### src/rtl/instruction_fetch_stage.sv
// -----------------------------------------------------------------------------
// instruction_fetch_stage
//
// Fetch stage sitting directly in front of the IF/ID pipeline register. It
// owns the program counter, issues one request per cycle to a program memory
// with a 1-cycle synchronous read, and presents the returned instruction and
// its PC to IF/ID. A hazard stall freezes the presented instruction; an
// EX-stage redirect squashes the wrong-path response in flight and restarts
// fetching at the (word-aligned) target. Flushing whatever is already inside
// IF/ID is the hazard unit's job, not this block's.
//
// Ports
//   Clk                      in   1   clock, all state on rising edge
//   Reset                    in   1   asynchronous, active-high
//   Stall_IF                 in   1   hold current output, issue no new fetch
//   Redirect_EX              in   1   taken branch/jump resolved in EX
//   Redirect_Target_EX       in  32   redirect target (bits [1:0] ignored)
//   IMem_Req                 out  1   fetch request this cycle
//   IMem_Addr                out 32   fetch address, word aligned
//   IMem_Rdata               in  32   data for the previous cycle's request
//   Instruction_Fetch_IF_PM  out 32   instruction to IF/ID
//   PC_IF                    out 32   PC of Instruction_Fetch_IF_PM
//   Valid_IF                 out  1   1 = real instruction, 0 = NOP bubble
// -----------------------------------------------------------------------------
module instruction_fetch_stage #(
    parameter logic [31:0] RESET_PC  = 32'h0000_0000,
    parameter logic [31:0] NOP_INSTR = 32'h0000_0013
) (
    input  logic        Clk,
    input  logic        Reset,
    input  logic        Stall_IF,
    input  logic        Redirect_EX,
    input  logic [31:0] Redirect_Target_EX,
    output logic        IMem_Req,
    output logic [31:0] IMem_Addr,
    input  logic [31:0] IMem_Rdata,
    output logic [31:0] Instruction_Fetch_IF_PM,
    output logic [31:0] PC_IF,
    output logic        Valid_IF
);

    // EMPTY: nothing valid on IMem_Rdata (after reset)
    // RUN  : IMem_Rdata holds the response for resp_pc_r
    // HOLD : stalled, the presented instruction lives in the hold buffer
    typedef enum logic [1:0] {
        EMPTY = 2'd0,
        RUN   = 2'd1,
        HOLD  = 2'd2
    } state_t;

    state_t      state_r;
    logic [31:0] fetch_pc_r;   // next address to request
    logic [31:0] resp_pc_r;    // PC of the response currently on IMem_Rdata
    logic [31:0] hold_instr_r;
    logic [31:0] hold_pc_r;

    logic [31:0] target_s;

    // Redirect targets are forced onto a word boundary.
    assign target_s = {Redirect_Target_EX[31:2], 2'b00};

    // Memory request: redirect beats stall; nothing is requested during reset.
    always_comb begin
        IMem_Req  = 1'b0;
        IMem_Addr = fetch_pc_r;
        if (Reset) begin
            IMem_Req  = 1'b0;
            IMem_Addr = fetch_pc_r;
        end else if (Redirect_EX) begin
            IMem_Req  = 1'b1;
            IMem_Addr = target_s;
        end else if (Stall_IF) begin
            IMem_Req  = 1'b0;
            IMem_Addr = fetch_pc_r;
        end else begin
            IMem_Req  = 1'b1;
            IMem_Addr = fetch_pc_r;
        end
    end

    // Output selection. RUN forwards the memory's own registered read data so
    // the fetch latency stays at one cycle; a redirect squashes that response.
    always_comb begin
        Instruction_Fetch_IF_PM = NOP_INSTR;
        PC_IF                   = resp_pc_r;
        Valid_IF                = 1'b0;
        if (Reset || Redirect_EX) begin
            Instruction_Fetch_IF_PM = NOP_INSTR;
            PC_IF                   = resp_pc_r;
            Valid_IF                = 1'b0;
        end else begin
            case (state_r)
                RUN: begin
                    Instruction_Fetch_IF_PM = IMem_Rdata;
                    PC_IF                   = resp_pc_r;
                    Valid_IF                = 1'b1;
                end
                HOLD: begin
                    Instruction_Fetch_IF_PM = hold_instr_r;
                    PC_IF                   = hold_pc_r;
                    Valid_IF                = 1'b1;
                end
                EMPTY: begin
                    Instruction_Fetch_IF_PM = NOP_INSTR;
                    PC_IF                   = resp_pc_r;
                    Valid_IF                = 1'b0;
                end
                default: begin
                    Instruction_Fetch_IF_PM = NOP_INSTR;
                    PC_IF                   = resp_pc_r;
                    Valid_IF                = 1'b0;
                end
            endcase
        end
    end

    // PC, response tracking, stall buffer and state update.
    always_ff @(posedge Clk or posedge Reset) begin
        if (Reset) begin
            state_r      <= EMPTY;
            fetch_pc_r   <= RESET_PC;
            resp_pc_r    <= RESET_PC;
            hold_instr_r <= 32'h0000_0000;
            hold_pc_r    <= 32'h0000_0000;
        end else if (Redirect_EX) begin
            // Target is requested this cycle; wrap-around is intentional.
            state_r      <= RUN;
            resp_pc_r    <= target_s;
            fetch_pc_r   <= target_s + 32'd4;
            hold_instr_r <= 32'h0000_0000;
            hold_pc_r    <= 32'h0000_0000;
        end else if (Stall_IF) begin
            case (state_r)
                RUN: begin
                    // Capture now: IMem_Rdata is not guaranteed to persist.
                    hold_instr_r <= IMem_Rdata;
                    hold_pc_r    <= resp_pc_r;
                    state_r      <= HOLD;
                end
                HOLD: begin
                    state_r <= HOLD;
                end
                EMPTY: begin
                    state_r <= EMPTY;
                end
                default: begin
                    state_r <= EMPTY;
                end
            endcase
        end else begin
            // Release from HOLD lands here too: the held word is shown this
            // cycle while fetch_pc_r is requested, so nothing is lost.
            state_r    <= RUN;
            resp_pc_r  <= fetch_pc_r;
            fetch_pc_r <= fetch_pc_r + 32'd4;
        end
    end

endmodule

### config.mk
export PLATFORM = ihp-sg13g2
export DESIGN_NAME = instruction_fetch_stage
export DESIGN_NICKNAME = d
export VERILOG_FILES = /design/src/rtl/instruction_fetch_stage.sv
export SDC_FILE = /design/constraint.sdc
export NUM_CORES = 1
export LEC_CHECK = 0
export BUFFER_PORTS_ARGS = -buffer_cell sg13g2_buf_2
export CAP_MARGIN = 20
export CORE_UTILIZATION = 45
export CTS_CLUSTER_SIZE = 4
export DETAILED_ROUTE_END_ITERATION = 8
export PLACE_DENSITY = 0.71
export SLEW_MARGIN = 10
export SYNTH_ARGS = -nofsm -noshare
export SYNTH_HDL_FRONTEND = slang
export SYNTH_SLANG_ARGS = --single-unit
### constraint.sdc
create_clock -name Clk -period 3.89 [get_ports Clk]
set_clock_uncertainty 0.15 [all_clocks]
set_input_delay 0.389 -clock Clk [delete_from_list [all_inputs] [get_ports Clk]]
set_output_delay 0.389 -clock Clk [all_outputs]
set_load 0.005 [all_outputs]
### ihp-sg13g2_excerpts/config.mk
# From ihp-sg13g2/config.mk (excerpt)
# The design's config.mk overrides what is set with ?=.
export DONT_USE_CELLS += \
sg13g2_lgcp_1 \
sg13g2_sighold \
sg13g2_slgcp_1 \
sg13g2_dfrbp_2
export CORE_MARGIN ?= 17.5
export PLACE_DENSITY ?= 0.65
export MIN_ROUTING_LAYER    ?= Metal2
export MAX_ROUTING_LAYER    ?= Metal5
### ihp-sg13g2_excerpts/tech.lef
# From ihp-sg13g2/lef/sg13g2_tech.lef (excerpt)
LAYER Metal2
  TYPE ROUTING ;
  DIRECTION VERTICAL ;
  PITCH 0.48 ;
  WIDTH 0.20 ;
END Metal2
LAYER Metal3
  TYPE ROUTING ;
  DIRECTION HORIZONTAL ;
  PITCH 0.42 ;
  WIDTH 0.20 ;
END Metal3
LAYER Metal4
  TYPE ROUTING ;
  DIRECTION VERTICAL ;
  PITCH 0.48 ;
  WIDTH 0.20 ;
END Metal4
LAYER Metal5
  TYPE ROUTING ;
  DIRECTION HORIZONTAL ;
  PITCH 0.42 ;
  WIDTH 0.20 ;
END Metal5
# From ihp-sg13g2/lef/sg13g2_stdcell.lef (excerpt)
SITE CoreSite
  CLASS CORE ;
  SIZE 0.48 BY 3.78 ;
END CoreSite
### ihp-sg13g2_excerpts/setRC.tcl
# From ihp-sg13g2/setRC.tcl (excerpt)
# kohm/um and pF/um, for estimates until the routed wires are extracted.
set_layer_rc -layer Metal2 -resistance 2.53519E-03 -capacitance 1.69121E-04
set_layer_rc -layer Metal3 -resistance 1.54329E-03 -capacitance 1.82832E-04
set_layer_rc -layer Metal4 -resistance 6.31424E-04 -capacitance 1.66454E-04
set_layer_rc -layer Metal5 -resistance 6.84051E-04 -capacitance 8.57431E-05
set_wire_rc -signal -resistance 2.07259E-03 -capacitance 1.73072E-04
set_wire_rc -clock -resistance 2.48603E-03 -capacitance 1.44812E-04
### ihp-sg13g2_excerpts/cells.lib
/* An excerpt, not the whole library; the values are those that the flow read. It holds, for a
   selection of cell families, the type with the most instances after synthesis. It also covers part
   of the worst setup path after layout. Some of that path's arcs have their delay table, with only
   the index points near the path's slews and loads. Of an arc's conditions, only those that set its
   delay on the path are kept. Further tables are examples, with their first few index points only.
   Other cells, attributes and tables are omitted. */
/* ihp-sg13g2/lib/sg13g2_stdcell_typ_1p20V_25C.lib */
library (sg13g2_stdcell_typ_1p20V_25C) {
  delay_model : table_lookup;
  capacitive_load_unit (1,pf);
  leakage_power_unit : "1pW";
  time_unit : "1ns";
  voltage_unit : "1V";
  nom_temperature : 25;
  nom_voltage : 1.2;
  operating_conditions (sg13g2_stdcell_typ_1p20V_25C) {
    process : 1;
    temperature : 25;
    voltage : 1.2;
  }
  lu_table_template (TIMING_DELAY_7x7ds1) {
    variable_1 : input_net_transition;
    variable_2 : total_output_net_capacitance;
  }
  power_lut_template (passive_POWER_7x1ds1) {
    variable_1 : input_transition_time;
  }
  cell (sg13g2_a22oi_1) {
    area : 10.8486;
    cell_leakage_power : 138.865;
    pin (Y) {
      direction : "output";
      function : "!((A1*A2)+(B1*B2))";
    }
    pin (A1) {
      direction : "input";
      capacitance : 0.00310361;
    }
    pin (A2) {
      direction : "input";
      capacitance : 0.00309569;
    }
    pin (B1) {
      direction : "input";
      capacitance : 0.00303787;
    }
    pin (B2) {
      direction : "input";
      capacitance : 0.00301539;
    }
  }
  cell (sg13g2_buf_1) {
    area : 7.2576;
    pin (X) {
      direction : "output";
      function : "A";
      timing () {
        related_pin : "A";
        timing_sense : positive_unate;
        timing_type : combinational;
        cell_rise (TIMING_DELAY_7x7ds1) {
          index_1 ("0.0966, 0.174, 0.3294, 0.6408");
          index_2 ("0.001, 0.0234, 0.039, 0.0648, 0.108");
          values ( \
            "0.0829743, 0.149228, 0.192875, 0.26469, 0.385024", \
            "0.103788, 0.170779, 0.214343, 0.286279, 0.406452", \
            "0.132908, 0.202704, 0.246186, 0.317797, 0.437829", \
            "0.172056, 0.249008, 0.292117, 0.363637, 0.483223" \
          );
        }
        cell_fall (TIMING_DELAY_7x7ds1) {
          index_1 ("0.0966, 0.174");
          index_2 ("0.0234, 0.039, 0.0648");
          values ( \
            "0.142136, 0.177085, 0.234525", \
            "0.163464, 0.198522, 0.256115" \
          );
        }
      }
    }
    pin (A) {
      direction : "input";
      capacitance : 0.00226339;
    }
  }
  cell (sg13g2_buf_2) {
    area : 9.072;
    pin (X) {
      direction : "output";
      function : "A";
      timing () {
        related_pin : "A";
        timing_sense : positive_unate;
        timing_type : combinational;
        cell_rise (TIMING_DELAY_7x7ds1) {
          index_1 ("0.0186, 0.0966, 0.174");
          index_2 ("0.001, 0.0468");
          values ( \
            "0.0560683, 0.126202", \
            "0.0935084, 0.164723", \
            "0.117733, 0.190429" \
          );
        }
      }
    }
    pin (A) {
      direction : "input";
      capacitance : 0.00261926;
    }
  }
  cell (sg13g2_dfrbpq_1) {
    area : 48.9888;
    cell_leakage_power : 510.516;
    pin (Q) {
      direction : "output";
      function : "IQ";
    }
    pin (CLK) {
      direction : "input";
      capacitance : 0.00276968;
      internal_power () {
        rise_power (passive_POWER_7x1ds1) {
          index_1 ("0.0186, 0.0966");
          values ( \
            "0.0110468, 0.0106605" \
          );
        }
      }
    }
    pin (D) {
      direction : "input";
      capacitance : 0.00141962;
    }
    pin (RESET_B) {
      direction : "input";
      capacitance : 0.00508666;
    }
    ff (IQ,IQN) {
      clear : "RESET_B'";
      clocked_on : "CLK";
      next_state : "D";
    }
  }
  cell (sg13g2_inv_1) {
    area : 5.4432;
    cell_leakage_power : 63.0032;
    pin (Y) {
      direction : "output";
      function : "!(A)";
      timing () {
        related_pin : "A";
        timing_sense : negative_unate;
        timing_type : combinational;
        cell_fall (TIMING_DELAY_7x7ds1) {
          index_1 ("0.0186, 0.0966, 0.174");
          index_2 ("0.0234, 0.039");
          values ( \
            "0.0721482, 0.106608", \
            "0.11785, 0.155482", \
            "0.151895, 0.196172" \
          );
        }
      }
    }
    pin (A) {
      direction : "input";
      capacitance : 0.00286745;
    }
  }
  cell (sg13g2_mux2_1) {
    area : 18.144;
    cell_leakage_power : 246.339;
    pin (X) {
      direction : "output";
      function : "(!S*A0)+(S*A1)";
      timing () {
        related_pin : "S";
        timing_sense : negative_unate;
        timing_type : combinational;
        when : "(A0 * !A1)";
        cell_fall (TIMING_DELAY_7x7ds1) {
          index_1 ("0.0966, 0.174, 0.3294");
          index_2 ("0.001, 0.0234");
          values ( \
            "0.171992, 0.237997", \
            "0.193266, 0.259153", \
            "0.223782, 0.289763" \
          );
        }
      }
    }
    pin (A0) {
      direction : "input";
      capacitance : 0.00278055;
    }
    pin (A1) {
      direction : "input";
      capacitance : 0.00288461;
    }
    pin (S) {
      direction : "input";
      capacitance : 0.00505031;
    }
  }
  cell (sg13g2_nor2_1) {
    area : 7.2576;
    pin (Y) {
      direction : "output";
      function : "!(A+B)";
      timing () {
        related_pin : "A";
        timing_sense : negative_unate;
        timing_type : combinational;
        cell_rise (TIMING_DELAY_7x7ds1) {
          index_1 ("0.0186, 0.0966, 0.174");
          index_2 ("0.039, 0.0648");
          values ( \
            "0.262696, 0.410879", \
            "0.294121, 0.442904", \
            "0.322426, 0.471306" \
          );
        }
      }
    }
    pin (A) {
      direction : "input";
      capacitance : 0.00304068;
    }
    pin (B) {
      direction : "input";
      capacitance : 0.00291906;
    }
  }
}
Yosys cells after proc, flatten, opt, wreduce, memory -nomap -nowiden
Index checks and enable logic that the tools add are counted.
{ "classes": {"n_addsub": 2, "n_eq_ne": 3, "n_mux": 24, "reduce_logical": 5} }
{ "op_table": {"columns": ["op", "count"], "rows": [
  ["$mux W32", 15],
  ["$add A32 B3 Y32 const B", 2],
  ["$pmux W32 S2", 1],
  ["$mux W2", 3],
  ["$mux W1", 5],
  ["$reduce_bool A2 Y1", 2],
  ["$eq A2 B1 Y1 const B", 1],
  ["$eq A2 B2 Y1 const B", 1],
  ["$ne A2 B1 Y1 const B", 1],
  ["$reduce_and A2 Y1", 1],
  ["$reduce_or A2 Y1", 1],
  ["$logic_or A1 B1 Y1", 1]
]} }
{ "totals": {"in_bits": 68, "word_cells": 39, "output_inout_bits": 98, "reg_bits": 130} }

Logic depth before layout (Yosys ltp)
{ "depth": {"ltp_word": 5, "ltp_mapped": 11, "ltp_nobuf": 7} }

Least setup slack after synthesis
OpenSTA, ideal clock, no wires.
{ "synth_path": {"kind": "input to output", "startpoint": "input Reset", "endpoint": "output IMem_Addr[11]", "arrival_ns": 2.772, "slack_ns": 0.579, "required_time_ns": 3.351, "n_path_buf": 1, "stages": 3, "path_cell_list": "buf_1 inv_1 mux2_1"} }
{ "synth_between": {"elab_chain_cells": 1} }
{ "synth_lines": {"columns": ["item", "line_no", "source"], "rows": [
  ["start: declaration", "30", "input logic Reset,"],
  ["$mux W32", "66", "if (Reset) begin"],
  ["end: declaration", "35", "output logic [31:0] IMem_Addr,"]
]} }
No other way between the ends.

Worst setup path after layout
{ "layout_path": {"startpoint": "input Redirect_EX", "endpoint": "output IMem_Addr[26]"} }
{ "layout_between": {"elab_chain_cells": 2} }
{ "layout_lines": {"columns": ["item", "line_no", "source"], "rows": [
  ["start: declaration", "32", "input logic Redirect_EX,"],
  ["$mux W32", "69", "end else if (Redirect_EX) begin"],
  ["$mux W32", "66", null]
]} }
No other way between the ends.

Use of the excerpt's cells after synthesis
{ "synth_cells_by_type": {"columns": ["cell_type", "count", "area_um2"], "rows": [
  ["dfrbpq_1", 124, 6074.6],
  ["inv_1", 111, 604.2],
  ["a22oi_1", 97, 1052.3],
  ["mux2_1", 69, 1251.9],
  ["buf_1", 54, 391.9],
  ["nor2_1", 33, 239.5],
  ["buf_2", 4, 36.3],
  ["types not in the excerpt (25)", 300, 3024.6],
  ["total", 792, 12675.4]
]} }

Cell delays on the worst setup path of the routed design
With extracted wires. A load is pins plus wire; the timer also models wire resistance, so a delay can differ from the table's value at that load.
{ "layout_path_start": {"kind": "input to output", "port_arrival_ns": 0.3890} }
{ "layout_arcs": {"columns": ["cell_type", "arc", "edges", "wire_delay_in_ns", "input_transition_ns", "output_load_pF", "cell_delay_ns", "t_out_ns"], "rows": [
  ["buf_2", "A -> X", "rise -> rise", 0.0000, 0.0001, 0.0455, 0.1144, 0.5034],
  ["buf_1", "A -> X", "rise -> rise", 0.0013, 0.1010, 0.0159, 0.1282, 0.6329],
  ["inv_1", "A -> Y", "rise -> fall", 0.0001, 0.0737, 0.0299, 0.1193, 0.7523],
  ["buf_1", "A -> X", "fall -> fall", 0.0000, 0.1022, 0.0451, 0.1917, 0.9440],
  ["nor2_1", "A -> Y", "fall -> rise", 0.0007, 0.1443, 0.0418, 0.3270, 1.2718],
  ["buf_1", "A -> X", "rise -> rise", 0.0011, 0.3534, 0.0257, 0.2125, 1.4853],
  ["buf_1", "A -> X", "rise -> rise", 0.0005, 0.1129, 0.0482, 0.2226, 1.7084],
  ["mux2_1", "S -> X", "rise -> fall", 0.0004, 0.2009, 0.0046, 0.2090, 1.9179],
  ["buf_2", "A -> X", "fall -> fall", 0.0000, 0.0403, 0.0113, 0.0850, 2.0030]
]} }
{ "layout_path_end": {"arrival_ns": 2.0031, "required_time_ns": 3.3510, "slack_ns": 1.3479} }

==> results.md <==
- # rows: 44
- Worst Tran Pin Value: 0.619 ns
- Fin Hold WS: 0.0599 ns
- WL final: 26500 um
- # DRC: 0
- Yosys warns: 1
- Setup TNS: 0 ns
- Max-fanout violation count: 1
- Hold Path Class: primary input to flop
- CP Capture Type: output port
- Total gr overflow: 0
- Hpwl dp: 20500 um
- Setup Fix Bufs, Post-CTS: 0
- Initial Util: 0.455
- Avg Inst Size Synth: 16.0 um2
- CTS tree: built
- IO Pins: 166
- Vias: 6084
- Distinct cells, synth: 32
- Nets: 1100
- CTS sink cnt: 124
- Max Cap Violations: 0
- WP data arrival: 2.00 ns
- Final setup fails: 0
- Antenna viol nets, final: 0
- Global-route wire length before repair: 41700 um
- Startpoint Class: primary input
- Placer congestion estimate: 0.548
- Synth area leaders: dfrbpq_1 48%, mux2_1 9.9%, a22oi_1 8.3%
- Status: finished, violations left
- Core region area: 0.0279 mm2
- Mapped Area: 0.0127 mm2
- # port buffers: 159
- Initial antenna violation count: 0
- Most frequent cells in the layout: 160 x buf_2, 124 x dfrbpq_1, 115 x inv_1
- Post-cts resize count: 0
- Share of cells above drive strength 1: 0.209
- Clock Path Buffers: 3
- Post-Synthesis Cells: 792
- Commonest non-fill, non-tap cell in the layout: buf_2
- Achievable Freq: 393 MHz
- RSZ-0062 raised after global routing: no
- Max VDD drop: 5.46 mV
- CP Class: primary input to output port
- GR Util All Layers: 0.0861
- Crit path required time: 3.35 ns
- TritonCTS buffer count: 49
- Tmin final: 2.54 ns
- Vias per cell: 5.88
- Synth area leader: dfrbpq_1
- Synth Register Bits: 124
- Die ar.: 0.0412 mm2
- Register area share after synthesis: 0.479
- Die Ht: 203 um
- Most used DFF post-synth: dfrbpq_1
- Failing checks: max-fanout violations
- Relative slew slack: 0.753
- CTS root buffer: buf_8
- Max FO, Critical Path: 8
- First drt pass iteration count: 4
- Drt wl/cell: 25.6 um
- Initial DRC count: 231
- H-tree depth: 5
- Period utilization: 0.653
- Cell Pwr Density: 251 mW/mm2
- Largest net degree at the start of global routing: 17
- Top cell type's share of synthesized area: 0.479
- Clock latency at the later pin of the worst-skew pair: 0.36 ns
- Max Slew Vio Count: 0
- Synthesis-to-layout area growth: 24.5%
- Vias in the first global route: 6418
- Die Wd: 203 um
- Well Taps: 0
- Hold buffers post-CTS: 0
- P_leak: 857 nW
- ANT cells: 0
- Final Hold Fails: 0
- Layout fillers: 1538
- Reg clk slew, reported paths: 0.02 ns
## metrics by stage
stage          instances  cell area, um2  setup slack [ns]  utilization  power [mW]
2_1_floorplan        795           12700             0.579            -        2.12
3_3_place_gp         981           14300              1.26        0.512        2.27
3_5_place_dp         981           14300              1.21        0.512        2.27
4_1_cts             1034           15800              1.33        0.567        3.98
5_1_grt             1034           15800              1.15        0.567        4.10
6_report            1034           15800              1.35        0.567        3.97
## cells in the mapped netlist (4+ instances only)
master	instances
nand3_1	14
xor2_1	25
nand3b_1	5
buf_2	4
nand2b_1	7
buf_1	54
inv_1	111
nor2_1	33
xnor2_1	24
nor3_1	9
and2_1	17
buf_4	5
a22oi_1	97
mux2_1	69
o21ai_1	50
nor4_1	9
nand4_1	6
dfrbpq_1	124
nor2b_1	7
a21oi_1	42
nand2_1	65
## area by class of cell
type,count,area [um2],area share
Clock inverter,4,21.8,0.00138
Sequential cell,124,6070,0.385
Inverter,111,604,0.0383
Clock buffer,49,1500,0.0953
Multi-Input combinational cell,491,5450,0.345
Tie cell,4,29.0,0.00184
Timing Repair Buffer,251,2110,0.134
## final timing paths
kind                                                 from                            to  slack, ns  cells after the start
worst min-delay path                       IMem_Rdata[24]  hold_instr_r[24]$_DFFE_PP0P_       0.06                      3
min in group asynchronous                           Reset    fetch_pc_r[11]$_DFFE_PP0P_       0.20                      2
worst min register to register  resp_pc_r[17]$_DFFE_PP0P_     hold_pc_r[17]$_DFFE_PP0P_       0.16                      2
worst max-delay path                          Redirect_EX                 IMem_Addr[26]       1.35                      9
max in group asynchronous                           Reset  hold_instr_r[13]$_DFFE_PP0P_       2.06                      8
worst max register to register  fetch_pc_r[3]$_DFFE_PP0P_    fetch_pc_r[23]$_DFFE_PP0P_       1.76                      9
## cells by family after synthesis
kind of cell	synth area share
xor gates and xnor gates	0.0561
and+or+nand+nor	0.123
muxes	0.100
buffers and inverters	0.0909
other	0.000573
DFF	0.479
AOI/OAI and AO/OA	0.150
## flip-flops by register name (all words and copies together), names as in the netlist
name          count
state_r           2
hold_pc_r        30
fetch_pc_r       30
resp_pc_r        30
hold_instr_r     32
## critical path, stage by stage
cell and delay (ns):
buf_2 0.11, buf_1 0.13, inv_1 0.12, buf_1 0.19
nor2_1 0.33, buf_1 0.21, buf_1 0.22, mux2_1 0.21
buf_2 0.09
## where the power goes
part,switching [mW],internal (mW)
sequential,0.0560,1.84
combinational,0.187,0.176
clock,0.484,1.22
total,0.727,3.24
## per-layer routing
layer / part of all wire / global-route usage / routed length [um] / vias up
Metal2: 0.50 / 0.203 / 13300 / 2760
Metal1: - / - / - / 3250
Metal3: 0.49 / 0.147 / 12900 / 74
Metal5: 0 / 0 / 0 / -
Metal4: 0.014 / 0 / 379 / 0
Power figures use the tool's default switching activity.
